===== config.mk =====
export PLATFORM = asap7
export DESIGN_NAME = control_sequencer_flat
export DESIGN_NICKNAME = d
export VERILOG_FILES = /design/src/rtl/control_sequencer_pkg.sv /design/src/rtl/control_sequencer_if.sv /design/src/rtl/control_sequencer_phase_checker.sv /design/src/rtl/control_sequencer.sv /design/src/flat_wrapper.sv
export SDC_FILE = /design/constraint.sdc
export NUM_CORES = 1
export LEC_CHECK = 0
export ABC_AREA = 1
export BUFFER_PORTS_ARGS = -buffer_cell BUFx2_ASAP7_75t_R
export CAP_MARGIN = 20
export CORE_ASPECT_RATIO = 0.8
export CORE_UTILIZATION = 30
export CORNER = TC
export DETAILED_ROUTE_END_ITERATION = 8
export PLACE_DENSITY_LB_ADDON = 0.25
export SYNTH_ARGS = -nofsm -noshare
export SYNTH_HDL_FRONTEND = slang
export SYNTH_HIERARCHICAL = 1
export SYNTH_MINIMUM_KEEP_SIZE = 0
export SYNTH_SLANG_ARGS = --single-unit

===== constraint.sdc =====
# times in ps, capacitances in fF
create_clock -name clk -period 280 [get_ports clk]
set_clock_uncertainty 20 [all_clocks]
set_input_delay 42 -clock clk [delete_from_list [all_inputs] [get_ports clk]]
set_output_delay 42 -clock clk [all_outputs]
set_load 2 [all_outputs]

===== src/rtl/control_sequencer_pkg.sv =====
// Shared encodings for the basic-computer control path: opcodes, ALU
// operations, AR source select and the bundled control word.
package control_sequencer_pkg;

    localparam int unsigned NUM_PHASES = 5;
    localparam int unsigned MIRROR_W   = 3;

    typedef enum logic [2:0] {
        OP_AND = 3'd0,
        OP_ADD = 3'd1,
        OP_LDA = 3'd2,
        OP_STA = 3'd3,
        OP_BUN = 3'd4,
        OP_BSA = 3'd5,
        OP_ISZ = 3'd6,
        OP_REG = 3'd7
    } opcode_e;

    typedef enum logic [2:0] {
        ALU_LDA = 3'd0,
        ALU_AND = 3'd1,
        ALU_ADD = 3'd2,
        ALU_CLA = 3'd3,
        ALU_CMA = 3'd4,
        ALU_INC = 3'd5
    } alu_op_e;

    typedef enum logic [1:0] {
        AR_SRC_PC  = 2'd0,
        AR_SRC_IR  = 2'd1,
        AR_SRC_MEM = 2'd2
    } ar_src_e;

    // Instruction word as latched from memory
    typedef struct packed {
        logic        indirect;
        opcode_e     op;
        logic [11:0] addr;
    } instr_t;

    // One cycle's worth of datapath controls
    typedef struct packed {
        logic    ar_ld;
        ar_src_e ar_src;
        logic    mem_rd;
        logic    mem_wr;
        logic    ir_ld;
        logic    pc_inc;
        logic    pc_ld;
        logic    ac_ld;
        alu_op_e alu_op;
    } ctrl_t;

    localparam ctrl_t CTRL_IDLE = ctrl_t'('0);

    // ALU function for the memory-operand instructions that load AC
    function automatic alu_op_e mem_alu_op(input opcode_e op);
        case (op)
            OP_AND:  return ALU_AND;
            OP_ADD:  return ALU_ADD;
            default: return ALU_LDA;
        endcase
    endfunction

endpackage


===== src/rtl/control_sequencer_if.sv =====
// Bus between the timing generator / datapath (master) and the control
// sequencer (slave): phase strobes and memory data in, control lines out.
interface control_sequencer_if;
    logic        T0;
    logic        T1;
    logic        T2;
    logic        T3;
    logic        T4;
    logic [15:0] ir_in;
    logic        ar_ld;
    logic [1:0]  ar_src;
    logic        mem_rd;
    logic        mem_wr;
    logic        ir_ld;
    logic        pc_inc;
    logic        pc_ld;
    logic        ac_ld;
    logic [2:0]  alu_op;
    logic        halted;
    logic        fault;

    modport master (
        output T0, T1, T2, T3, T4, ir_in,
        input  ar_ld, ar_src, mem_rd, mem_wr, ir_ld, pc_inc, pc_ld, ac_ld,
        input  alu_op, halted, fault
    );

    modport slave (
        input  T0, T1, T2, T3, T4, ir_in,
        output ar_ld, ar_src, mem_rd, mem_wr, ir_ld, pc_inc, pc_ld, ac_ld,
        output alu_op, halted, fault
    );
endinterface


===== src/rtl/control_sequencer_phase_checker.sv =====
// Local copy of the timing generator's phase count. Flags any cycle where
// the incoming T strobes differ from the one-hot pattern the count implies,
// and passes through only the strobe that agrees with the count.
module control_sequencer_phase_checker
    import control_sequencer_pkg::*;
(
    input  logic                  clk,
    input  logic                  Reset,
    input  logic [NUM_PHASES-1:0] t_strobe_i,
    output logic [NUM_PHASES-1:0] phase_hit_o,
    output logic                  phase_err_o
);

    logic [MIRROR_W-1:0]   mirror_q;
    logic [MIRROR_W-1:0]   mirror_d;
    logic [NUM_PHASES-1:0] expected;

    // Free-running 3-bit count, wraps 7 -> 0; 5..7 are the dead cycles
    always_ff @(posedge clk or posedge Reset) begin
        // NOTE: clocked state uses <= so every register samples pre-edge values.
        if (Reset) begin
            mirror_q <= '0;
        end else begin
            mirror_q <= mirror_d;
        end
    end

    // Expected one-hot strobe pattern for the current count
    always_comb begin
        // NOTE: defaults first so no path through this block leaves a latch.
        expected = '0;
        mirror_d = mirror_q + 3'd1;
        if (mirror_q < 3'(NUM_PHASES)) begin
            expected[mirror_q] = 1'b1;
        end
    end

    assign phase_err_o = (t_strobe_i != expected);
    assign phase_hit_o = t_strobe_i & expected;

endmodule


===== src/rtl/control_sequencer.sv =====
// Instruction-cycle control sequencer: decodes the latched instruction
// against the current phase strobe and drives the datapath controls.
// A phase mismatch or illegal opcode latches fault; HLT latches halted;
// either one silences every control until Reset.
module control_sequencer
    import control_sequencer_pkg::*;
(
    input  logic               clk,
    input  logic               Reset,
    control_sequencer_if.slave bus
);

    logic [NUM_PHASES-1:0] t_strobe;
    logic [NUM_PHASES-1:0] phase_hit;
    logic                  phase_err;

    logic [15:0] ir_q;
    logic [15:0] ir_d;
    logic        halted_q;
    logic        halted_d;
    logic        fault_q;
    logic        fault_d;

    instr_t instr;
    logic   active;
    ctrl_t  ctrl;
    ctrl_t  ctrl_out;
    logic   set_halt;
    logic   set_illegal;
    logic   unused_addr_bits;

    assign t_strobe = {bus.T4, bus.T3, bus.T2, bus.T1, bus.T0};

    control_sequencer_phase_checker u_phase_checker (
        .clk         (clk),
        .Reset       (Reset),
        .t_strobe_i  (t_strobe),
        .phase_hit_o (phase_hit),
        .phase_err_o (phase_err)
    );

    assign instr            = instr_t'(ir_q);
    assign active           = ~(halted_q | fault_q);
    assign unused_addr_bits = ^instr.addr[8:1];

    // State register: instruction latch and sticky status flags
    always_ff @(posedge clk or posedge Reset) begin
        if (Reset) begin
            ir_q     <= '0;
            halted_q <= 1'b0;
            fault_q  <= 1'b0;
        end else begin
            ir_q     <= ir_d;
            halted_q <= halted_d;
            fault_q  <= fault_d;
        end
    end

    // Next state: IR loads only on a valid T1; flags only ever set
    always_comb begin
        ir_d = ir_q;
        if (active && phase_hit[1]) begin
            ir_d = bus.ir_in;
        end
        halted_d = halted_q | set_halt;
        fault_d  = fault_q | phase_err | set_illegal;
    end

    // Output decode from the agreeing strobe and the latched instruction
    always_comb begin
        ctrl        = CTRL_IDLE;
        set_halt    = 1'b0;
        set_illegal = 1'b0;
        if (active) begin
            if (phase_hit[0]) begin
                ctrl.ar_ld  = 1'b1;
                ctrl.ar_src = AR_SRC_PC;
            end
            if (phase_hit[1]) begin
                ctrl.mem_rd = 1'b1;
                ctrl.ir_ld  = 1'b1;
                ctrl.pc_inc = 1'b1;
            end
            if (phase_hit[2]) begin
                ctrl.ar_ld  = 1'b1;
                ctrl.ar_src = AR_SRC_IR;
                set_illegal = (instr.op == OP_BSA) || (instr.op == OP_ISZ) ||
                              ((instr.op == OP_REG) && instr.indirect);
            end
            if (phase_hit[3]) begin
                if ((instr.op <= OP_BUN) && instr.indirect) begin
                    ctrl.mem_rd = 1'b1;
                    ctrl.ar_ld  = 1'b1;
                    ctrl.ar_src = AR_SRC_MEM;
                end else if ((instr.op == OP_REG) && !instr.indirect) begin
                    if (instr.addr[11]) begin
                        ctrl.ac_ld  = 1'b1;
                        ctrl.alu_op = ALU_CLA;
                    end else if (instr.addr[10]) begin
                        ctrl.ac_ld  = 1'b1;
                        ctrl.alu_op = ALU_CMA;
                    end else if (instr.addr[9]) begin
                        ctrl.ac_ld  = 1'b1;
                        ctrl.alu_op = ALU_INC;
                    end else if (instr.addr[0]) begin
                        set_halt = 1'b1;
                    end
                end
            end
            if (phase_hit[4]) begin
                case (instr.op)
                    OP_AND, OP_ADD, OP_LDA: begin
                        ctrl.mem_rd = 1'b1;
                        ctrl.ac_ld  = 1'b1;
                        ctrl.alu_op = mem_alu_op(instr.op);
                    end
                    OP_STA:  ctrl.mem_wr = 1'b1;
                    OP_BUN:  ctrl.pc_ld  = 1'b1;
                    default: ;
                endcase
            end
        end
    end

    // Reset forces the control lines low immediately, independent of clk
    always_comb begin
        ctrl_out = Reset ? CTRL_IDLE : ctrl;
    end

    assign bus.ar_ld  = ctrl_out.ar_ld;
    assign bus.ar_src = ctrl_out.ar_src;
    assign bus.mem_rd = ctrl_out.mem_rd;
    assign bus.mem_wr = ctrl_out.mem_wr;
    assign bus.ir_ld  = ctrl_out.ir_ld;
    assign bus.pc_inc = ctrl_out.pc_inc;
    assign bus.pc_ld  = ctrl_out.pc_ld;
    assign bus.ac_ld  = ctrl_out.ac_ld;
    assign bus.alu_op = ctrl_out.alu_op;
    assign bus.halted = halted_q;
    assign bus.fault  = fault_q;

endmodule


===== src/flat_wrapper.sv =====
// flat-port wrapper written by rule: the top's interface ports become plain ports
module control_sequencer_flat import control_sequencer_pkg::*;
  (clk, Reset, bus_T0, bus_T1, bus_T2, bus_T3, bus_T4, bus_ir_in, bus_ar_ld, bus_ar_src, bus_mem_rd, bus_mem_wr, bus_ir_ld, bus_pc_inc, bus_pc_ld, bus_ac_ld, bus_alu_op, bus_halted, bus_fault);
  control_sequencer_if bus_i ();
  input  logic clk;
  input  logic Reset;
  input wire logic [$bits(bus_i.T0)-1:0] bus_T0;
  input wire logic [$bits(bus_i.T1)-1:0] bus_T1;
  input wire logic [$bits(bus_i.T2)-1:0] bus_T2;
  input wire logic [$bits(bus_i.T3)-1:0] bus_T3;
  input wire logic [$bits(bus_i.T4)-1:0] bus_T4;
  input wire logic [$bits(bus_i.ir_in)-1:0] bus_ir_in;
  output wire logic [$bits(bus_i.ar_ld)-1:0] bus_ar_ld;
  output wire logic [$bits(bus_i.ar_src)-1:0] bus_ar_src;
  output wire logic [$bits(bus_i.mem_rd)-1:0] bus_mem_rd;
  output wire logic [$bits(bus_i.mem_wr)-1:0] bus_mem_wr;
  output wire logic [$bits(bus_i.ir_ld)-1:0] bus_ir_ld;
  output wire logic [$bits(bus_i.pc_inc)-1:0] bus_pc_inc;
  output wire logic [$bits(bus_i.pc_ld)-1:0] bus_pc_ld;
  output wire logic [$bits(bus_i.ac_ld)-1:0] bus_ac_ld;
  output wire logic [$bits(bus_i.alu_op)-1:0] bus_alu_op;
  output wire logic [$bits(bus_i.halted)-1:0] bus_halted;
  output wire logic [$bits(bus_i.fault)-1:0] bus_fault;
  assign bus_i.T0 = bus_T0;
  assign bus_i.T1 = bus_T1;
  assign bus_i.T2 = bus_T2;
  assign bus_i.T3 = bus_T3;
  assign bus_i.T4 = bus_T4;
  assign bus_i.ir_in = bus_ir_in;
  assign bus_ar_ld = bus_i.ar_ld;
  assign bus_ar_src = bus_i.ar_src;
  assign bus_mem_rd = bus_i.mem_rd;
  assign bus_mem_wr = bus_i.mem_wr;
  assign bus_ir_ld = bus_i.ir_ld;
  assign bus_pc_inc = bus_i.pc_inc;
  assign bus_pc_ld = bus_i.pc_ld;
  assign bus_ac_ld = bus_i.ac_ld;
  assign bus_alu_op = bus_i.alu_op;
  assign bus_halted = bus_i.halted;
  assign bus_fault = bus_i.fault;
  control_sequencer u_core (.clk(clk), .Reset(Reset), .bus(bus_i));
endmodule

==> impl_metrics.env, run 1 <==
export IMPL_drt_iter0_drc=11
export IMPL_cts_tree="done"
export IMPL_startpoint_type="flip-flop"
export IMPL_routabilityCongestion=0.499
export IMPL_avgSynthCellArea_sq_um=0.138
export IMPL_nFillCells=288
export IMPL_synth_comb_area_leader="simple AND/OR/NAND/NOR gates"
export IMPL_layout_drive_gt1_share_pct=52.9
export IMPL_wl_m3_microns=141
export IMPL_max_freq_mhz=3120
export IMPL_synth_fa_ha_area_share_pct=0
export IMPL_final_min_clock_period_ps=321
export IMPL_syn2layout_area_growth_pct=42.7
export IMPL_synth_area_sq_um=16.4
export IMPL_slew_headroom_pct=73.0
export IMPL_ant_nets=0
export IMPL_track_usage_pct=4.46
export IMPL_yosysTopAreaCellShare_pct=30.0
export IMPL_cap_violations=0
export IMPL_crit_path_max_incr_delay_ps=61
export IMPL_cts_root_buf="BUFx2"
export IMPL_timing_final_ws_setup_ps=-40.9
export IMPL_finalCritPeriodShare_pct=115
export IMPL_ir_drop_uv=1870
export IMPL_die_y_microns=8.62
export IMPL_ys_ff_latch=13
export IMPL_yosys_area_share_simple_pct=37.6
export IMPL_rsz0062_at_grt="true"
export IMPL_multi_input_area_sq_um=9.80
export IMPL_synth_seq_area_share_pct=30.0
export IMPL_violations="setup timing"
export IMPL_drc_errors=0
export IMPL_wire_per_inst_microns=1.31
export IMPL_postSynthCellCount=119
export IMPL_yosys_area_share_xor_xnor_pct=5.14
export IMPL_path_buf_inv=3
export IMPL_synth_compound_area_share_pct=14.2
export IMPL_status="complete, but fails checks"
export IMPL_grt_pass1_vias=1151
export IMPL_synth_area_leader_cell="DFFASRHQNx1"
export IMPL_setup_worst_path_class="reg -> out"
export IMPL_setup_viol=17
export IMPL_wl_m2_microns=133
export IMPL_cts_sinks=13
export IMPL_grt_pass1_wl_microns=516
export IMPL_dieArea_sq_um=88.6
export IMPL_vias=1176
export IMPL_portBuffers=28
export IMPL_tns_ps=-369
export IMPL_path_cells="BUFx3 -> NAND2x2 -> NOR3x2 -> NAND2x2 -> INVx3 -> AO21x1 -> AOI21x1 -> BUFx3"
export IMPL_power_leakage_nw=23.6
export IMPL_hpwl_microns=247
export IMPL_die_width_microns=10.3
export IMPL_path_clk_slew_ps=27
export IMPL_overflow=0
export IMPL_dr_wl_m4_microns=19
export IMPL_coreArea_sq_um=53.2
export IMPL_grt_max_degree=11
export IMPL_rows=24
export IMPL_holdWs_ps=12.0
export IMPL_hold_viol=0
export IMPL_n_antenna_cell=0
export IMPL_slowest_stage="DFFASRHQNx1"
export IMPL_synth_area_leaders="DFFASRHQNx1, NOR2x1, AOI21x1, NOR2x2, AO21x1"
export IMPL_nets=215
export IMPL_drt_wl_total_microns=313
export IMPL_cp_max_fo=4
export IMPL_cts_made_buffers=3
export IMPL_critPathRequiredTime_ps=218
export IMPL_clock_latency_ps=43
export IMPL_synth_cell_types=27
export IMPL_tightest_slew_ps=86.4
export IMPL_hold_class="in -> reg"
export IMPL_power_density_nw_per_um2=4420
export IMPL_htreeDepth=1
export IMPL_start_util_pct=30.9
export IMPL_first_pass_iters=2
export IMPL_report_final_slew_viol_count=0
export IMPL_ios=37
export IMPL_cp_data_arrival_time_ps=259
export IMPL_ys_warn_count=34
export IMPL_end_kind="output port"
export IMPL_cp_top_family="buffers and inverters"
export IMPL_cts_path_max_buffers=2
export IMPL_area_sequential_sq_um=4.93
export IMPL_vias_per_cell=4.92
registers in the layout, indices dropped and copies added, names as in the netlist:
name / cells
u_core/bus.halted: 1
u_core/bus.fault: 1
u_core/u_phase_checker/mirror_q: 3
u_core/instr: 8
cell usage in the layout, fill, tap and decap left out, drive strengths merged:
master,instances
BUF,67
NOR2,23
INV,19
DFFASRHQN,13
TIEHI,13
AO21,11
NAND2,10
AOI21,8
AND2,5
XOR2,5
AND3,5
NAND3,4
NOR3,3
OAI21,2
AND4,1
AOI211,1
OR4,1
worst min-delay path, delay by kind of cell:
kind,cells,cell delay [ps]
compound gates,1,19
buf+inv,2,32
metal layers:
metal | global-route usage [%] | vias to the layer above | part of all wire (%)
M6 | 0 | 0 | 0
M2 | 10.2 | 612 | 42
M1 | - | 490 | -
M7 | 0 | - | 0
M4 | 1.03 | 18 | 6.1
M3 | 8.18 | 56 | 45
M5 | 2.41 | 0 | 6.1
metrics by stage:
step	instance area, sq um	worst slack, ps	utilization [%]	std cells	power [W]
2_1_floorplan	16.9	3.17	-	130	0.0000521
3_3_place_gp	20.7	-16.7	38.9	216	0.0000565
3_5_place_dp	20.7	-21.1	38.9	216	0.0000566
4_1_cts	23.0	-44.3	43.2	236	0.000104
5_1_grt	23.5	-50.9	44.1	239	0.000106
6_report	23.5	-40.9	44.1	239	0.000104
power by group:
part | switching [W] | internal (W)
clock | 0.0000198 | 0.0000259
combinational | 0.00000713 | 0.00000640
sequential | 0 | 0.0000445
total | 0.0000269 | 0.0000768
what timing repair did:
| item | CTS | global route |
|---|---|---|
| pin swaps | 11 | 5 |
| endpoints found under the hold margin | 11 | 1 |
| hold buffers | 9 | 1 |
| cloned | 1 | 0 |
| setup buffers | 6 | 2 |
| gates resized for setup | 17 | 9 |
| setup endpoints to repair | 20 | 21 |
cells by family after synthesis:
logic type | count (synthesis)
xor+xnor | 5
simple gates | 52
other cells | 2
flops | 13
buf+inv | 25
compound gates | 22
cells in the mapped netlist, drive strengths merged:
library cell  number
AND3               5
INV               19
AND4               1
OAI21              2
DFFASRHQN         13
AO21              11
NOR3               3
NAND3              4
BUF                6
NAND2             10
AND2               5
TIEHI              2
AOI211             1
XOR2               5
OR4                1
AOI21              8
NOR2              23
cell type report:
type / count / share of cell area, %
Timing Repair Buffer: 63 / 22.7
Sequential cell: 13 / 21.0
Tap cell: 48 / 5.96
Clock buffer: 4 / 1.80
Multi-Input combinational cell: 79 / 41.7
Inverter: 19 / 4.35
Tie cell: 13 / 2.42
worst paths after layout:
check | to | from | slack (ps) | cells after the start
setup / recovery | bus_alu_op[1] | u_core/u_phase_checker/mirror_q[1] | -41 | 8
hold / removal | u_core/instr[0] | bus_ir_in[0] | 12 | 3
setup reg to reg | u_core/instr[9] | u_core/u_phase_checker/mirror_q[0] | -4 | 10
hold reg to reg | u_core/bus.halted | u_core/bus.halted | 51 | 2
max in group asynchronous | u_core/instr[12] | Reset | 179 | 4
min in group asynchronous | u_core/u_phase_checker/mirror_q[1] | Reset | 18 | 4
(Power assumes the default switching activity.)
==> run 2, diff against run 1 <==
--- a/config.mk
+++ b/config.mk
@@ -5,7 +5,6 @@
 export SDC_FILE = /design/constraint.sdc
 export NUM_CORES = 1
 export LEC_CHECK = 0
-export ABC_AREA = 1
 export BUFFER_PORTS_ARGS = -buffer_cell BUFx2_ASAP7_75t_R
 export CAP_MARGIN = 20
 export CORE_ASPECT_RATIO = 0.8
==> run 2 against run 1 <==
- the flow still finishes with violations (setup timing)
- highest routed layer unchanged
- non-clock buffer count is 1 lower
- sequential power is 2% lower
- register-to-register slack gained 10 ps
- total power down 16%
- fmax is 8.6% lower
==> impl_metrics.env, run 2 <==
export IMPL_track_usage_pct=4.87
export IMPL_wl_m3_microns=133
export IMPL_timing_final_ws_setup_ps=-71.3
export IMPL_dr_wl_m4_microns=22
export IMPL_hpwl_microns=241
export IMPL_portBuffers=28
export IMPL_setup_worst_path_class="reg -> out"
export IMPL_avgSynthCellArea_sq_um=0.128
export IMPL_slowest_stage="DFFASRHQNx1"
export IMPL_synth_common_cells="INVx1, DFFASRHQNx1, NAND2x1"
export IMPL_synth_area_sq_um=14.3
export IMPL_ys_warn_count=34
export IMPL_crit_path_max_incr_delay_ps=68
export IMPL_r2r_slack_ps=6
export IMPL_synth_ff_type="DFFASRHQNx1"
export IMPL_vias=1230
export IMPL_pre_cts_slack_ps=-30.8
export IMPL_htreeDepth=1
export IMPL_grt_max_degree=12
export IMPL_cts_sinks=13
export IMPL_final_common_cell="BUFx3"
export IMPL_cp_data_arrival_time_ps=289
export IMPL_hold_class="in -> async"
export IMPL_synth_cell_types=27
export IMPL_top_register="u_core/instr"
export IMPL_report_final_slew_viol_count=0
export IMPL_synth_area_leaders="DFFASRHQNx1, OA21x2, NAND2x1, AND4x1, INVx1"
export IMPL_synth_area_leader_cell="DFFASRHQNx1"
export IMPL_max_freq_mhz=2850
export IMPL_routabilityCongestion=0.522
export IMPL_ir_drop_uv=1650
export IMPL_coreArea_sq_um=45.5
export IMPL_final_cells=225
export IMPL_ios=37
export IMPL_drc_errors=0
export IMPL_cts_root_buf="BUFx2"
export IMPL_finalCritPeriodShare_pct=125
export IMPL_dp_cells=206
export IMPL_drt_iter0_drc=26
export IMPL_path_cells="INVx3 -> OR4x1 -> INVx2 -> AND4x2 -> AND4x1 -> AO31x2 -> BUFx3"
export IMPL_grt_pass1_wl_microns=505
export IMPL_cts_path_max_buffers=2
export IMPL_vias_per_cell=5.47
export IMPL_clock_latency_ps=41
export IMPL_final_min_clock_period_ps=351
export IMPL_finalInstanceArea_sq_um=21.0
export IMPL_rsz0062_at_grt="true"
export IMPL_largest_registers="u_core/instr x8, u_core/u_phase_checker/mirror_q x3"
export IMPL_startpoint_type="flip-flop"
export IMPL_power_density_nw_per_um2=4160
export IMPL_end_kind="output port"
export IMPL_synth_seq_area_share_pct=34.5
export IMPL_overflow=0
export IMPL_violations="setup timing"
export IMPL_wl_m2_microns=123
export IMPL_cap_violations=0
export IMPL_die_y_microns=8.17
export IMPL_ys_ff_latch=13
export IMPL_synthArstFlopShare_pct=100
export IMPL_regToRegEndpoint="u_core/bus.fault"
export IMPL_slew_headroom_pct=79.8
export IMPL_largest_reg_flops=8
export IMPL_status="complete, but fails checks"
export IMPL_yosysTopAreaCellShare_pct=34.5
export IMPL_dieArea_sq_um=79.4
export IMPL_synth_most_common_cell="INVx1"
export IMPL_ant_nets=0
export IMPL_r2r_cells=7
export IMPL_nets=205
export IMPL_die_width_microns=9.72
export IMPL_tightest_slew_ps=64.7
export IMPL_wire_per_inst_microns=1.32
export IMPL_path_clk_slew_ps=22
export IMPL_post_dp_cell_area_sq_um=19.1
export IMPL_hold_viol=0
export IMPL_setup_viol=12
export IMPL_r2r_start="u_core/u_phase_checker/mirror_q[1]"
export IMPL_cp_max_fo=3
export IMPL_grt_pass1_vias=1187
export IMPL_cts_made_buffers=3
export IMPL_power_leakage_nw=22.2
export IMPL_layout_drive_gt1_share_pct=55.8
export IMPL_postSynthCellCount=112
export IMPL_start_util_pct=31.4
export IMPL_critPathRequiredTime_ps=218
export IMPL_drt_wl_total_microns=297
export IMPL_n_antenna_cell=0
export IMPL_cts_tree="done"
export IMPL_layout_common_cells="BUFx3, BUFx2, INVx1, DFFASRHQNx1, TIEHIx1"
export IMPL_syn2layout_area_growth_pct=46.7
export IMPL_rows=22
export IMPL_first_pass_iters=2
## run 2: area by class of cell
class                      count  area (sq um)
multi-input combinational     72          7.83
clock buffer                   4         0.292
timing repair buffer          62          5.22
tap                           44          1.28
fill                         266          24.6
inverter                      17         0.846
sequential                    13          4.93
tie                           13         0.569
## run 2: per-stage QoR
step	setup TNS [ps]	util, %	total power, W	hold slack [ps]
after floorplan	-69.8	-	0.0000490	7.54
after global routing	-686	46.0	0.0000905	2.43
after detailed placement	-127	41.8	0.0000547	33.9
after CTS	-569	45.0	0.0000871	0.0511
after global placement	-122	41.8	0.0000545	33.4
final	-589	46.0	0.0000871	2.87
## run 2: what timing repair did
| item | 4_1_cts | 5_1_grt |
|---|---|---|
| gates cloned | 0 | 0 |
| endpoints found under the hold margin | 8 | 3 |
| hold buffers | 6 | 3 |
| gates resized for setup | 17 | 2 |
| pin swaps | 8 | 3 |
| setup buffers | 4 | 2 |
| setup endpoints to repair | 12 | 13 |
## run 2: cell families after synthesis
logic type	count (synthesis)	share of synthesized area, %
xor+xnor	2	2.24
flops	13	34.5
buf+inv	25	12.1
compound gates	23	18.7
other cells	2	0.612
simple gates	47	31.8
## run 2: routing by layer
metal | GRT usage, % | vias up | part of all wire [%]
M1 | - | 506 | -
M7 | 0 | - | 0
M5 | 2.38 | 0 | 6.1
M2 | 11.4 | 634 | 41
M4 | 1.50 | 21 | 7.4
M6 | 0 | 0 | 0
M3 | 8.63 | 69 | 45
## run 2: worst max-delay path: cells and delay by family, from the launching register on
kind | cells | cell delay (ps)
AND/OR/NAND/NOR | 3 | 111
flip-flops | 1 | 68
AO/OA/AOI/OAI | 1 | 26
buffers and inverters | 3 | 43
## run 2: worst max path at each step
stage | start | end | cells after the start
after floorplan | u_core/u_phase_checker/mirror_q[0] | bus_alu_op[0] | 7
after global placement | u_core/u_phase_checker/mirror_q[1] | bus_alu_op[0] | 7
after detailed placement | u_core/u_phase_checker/mirror_q[1] | bus_alu_op[0] | 7
after CTS | u_core/u_phase_checker/mirror_q[0] | bus_alu_op[0] | 7
after global routing | u_core/u_phase_checker/mirror_q[1] | bus_alu_op[0] | 7
final | u_core/u_phase_checker/mirror_q[0] | bus_alu_op[0] | 7
## run 2: report_power, final
group	switching (W)	total, W	internal (W)	leakage (nW)
registers	0.0000000555	0.0000434	0.0000433	2.52
clock network	0.0000168	0.0000313	0.0000145	0.273
logic	0.00000606	0.0000124	0.00000631	19.4
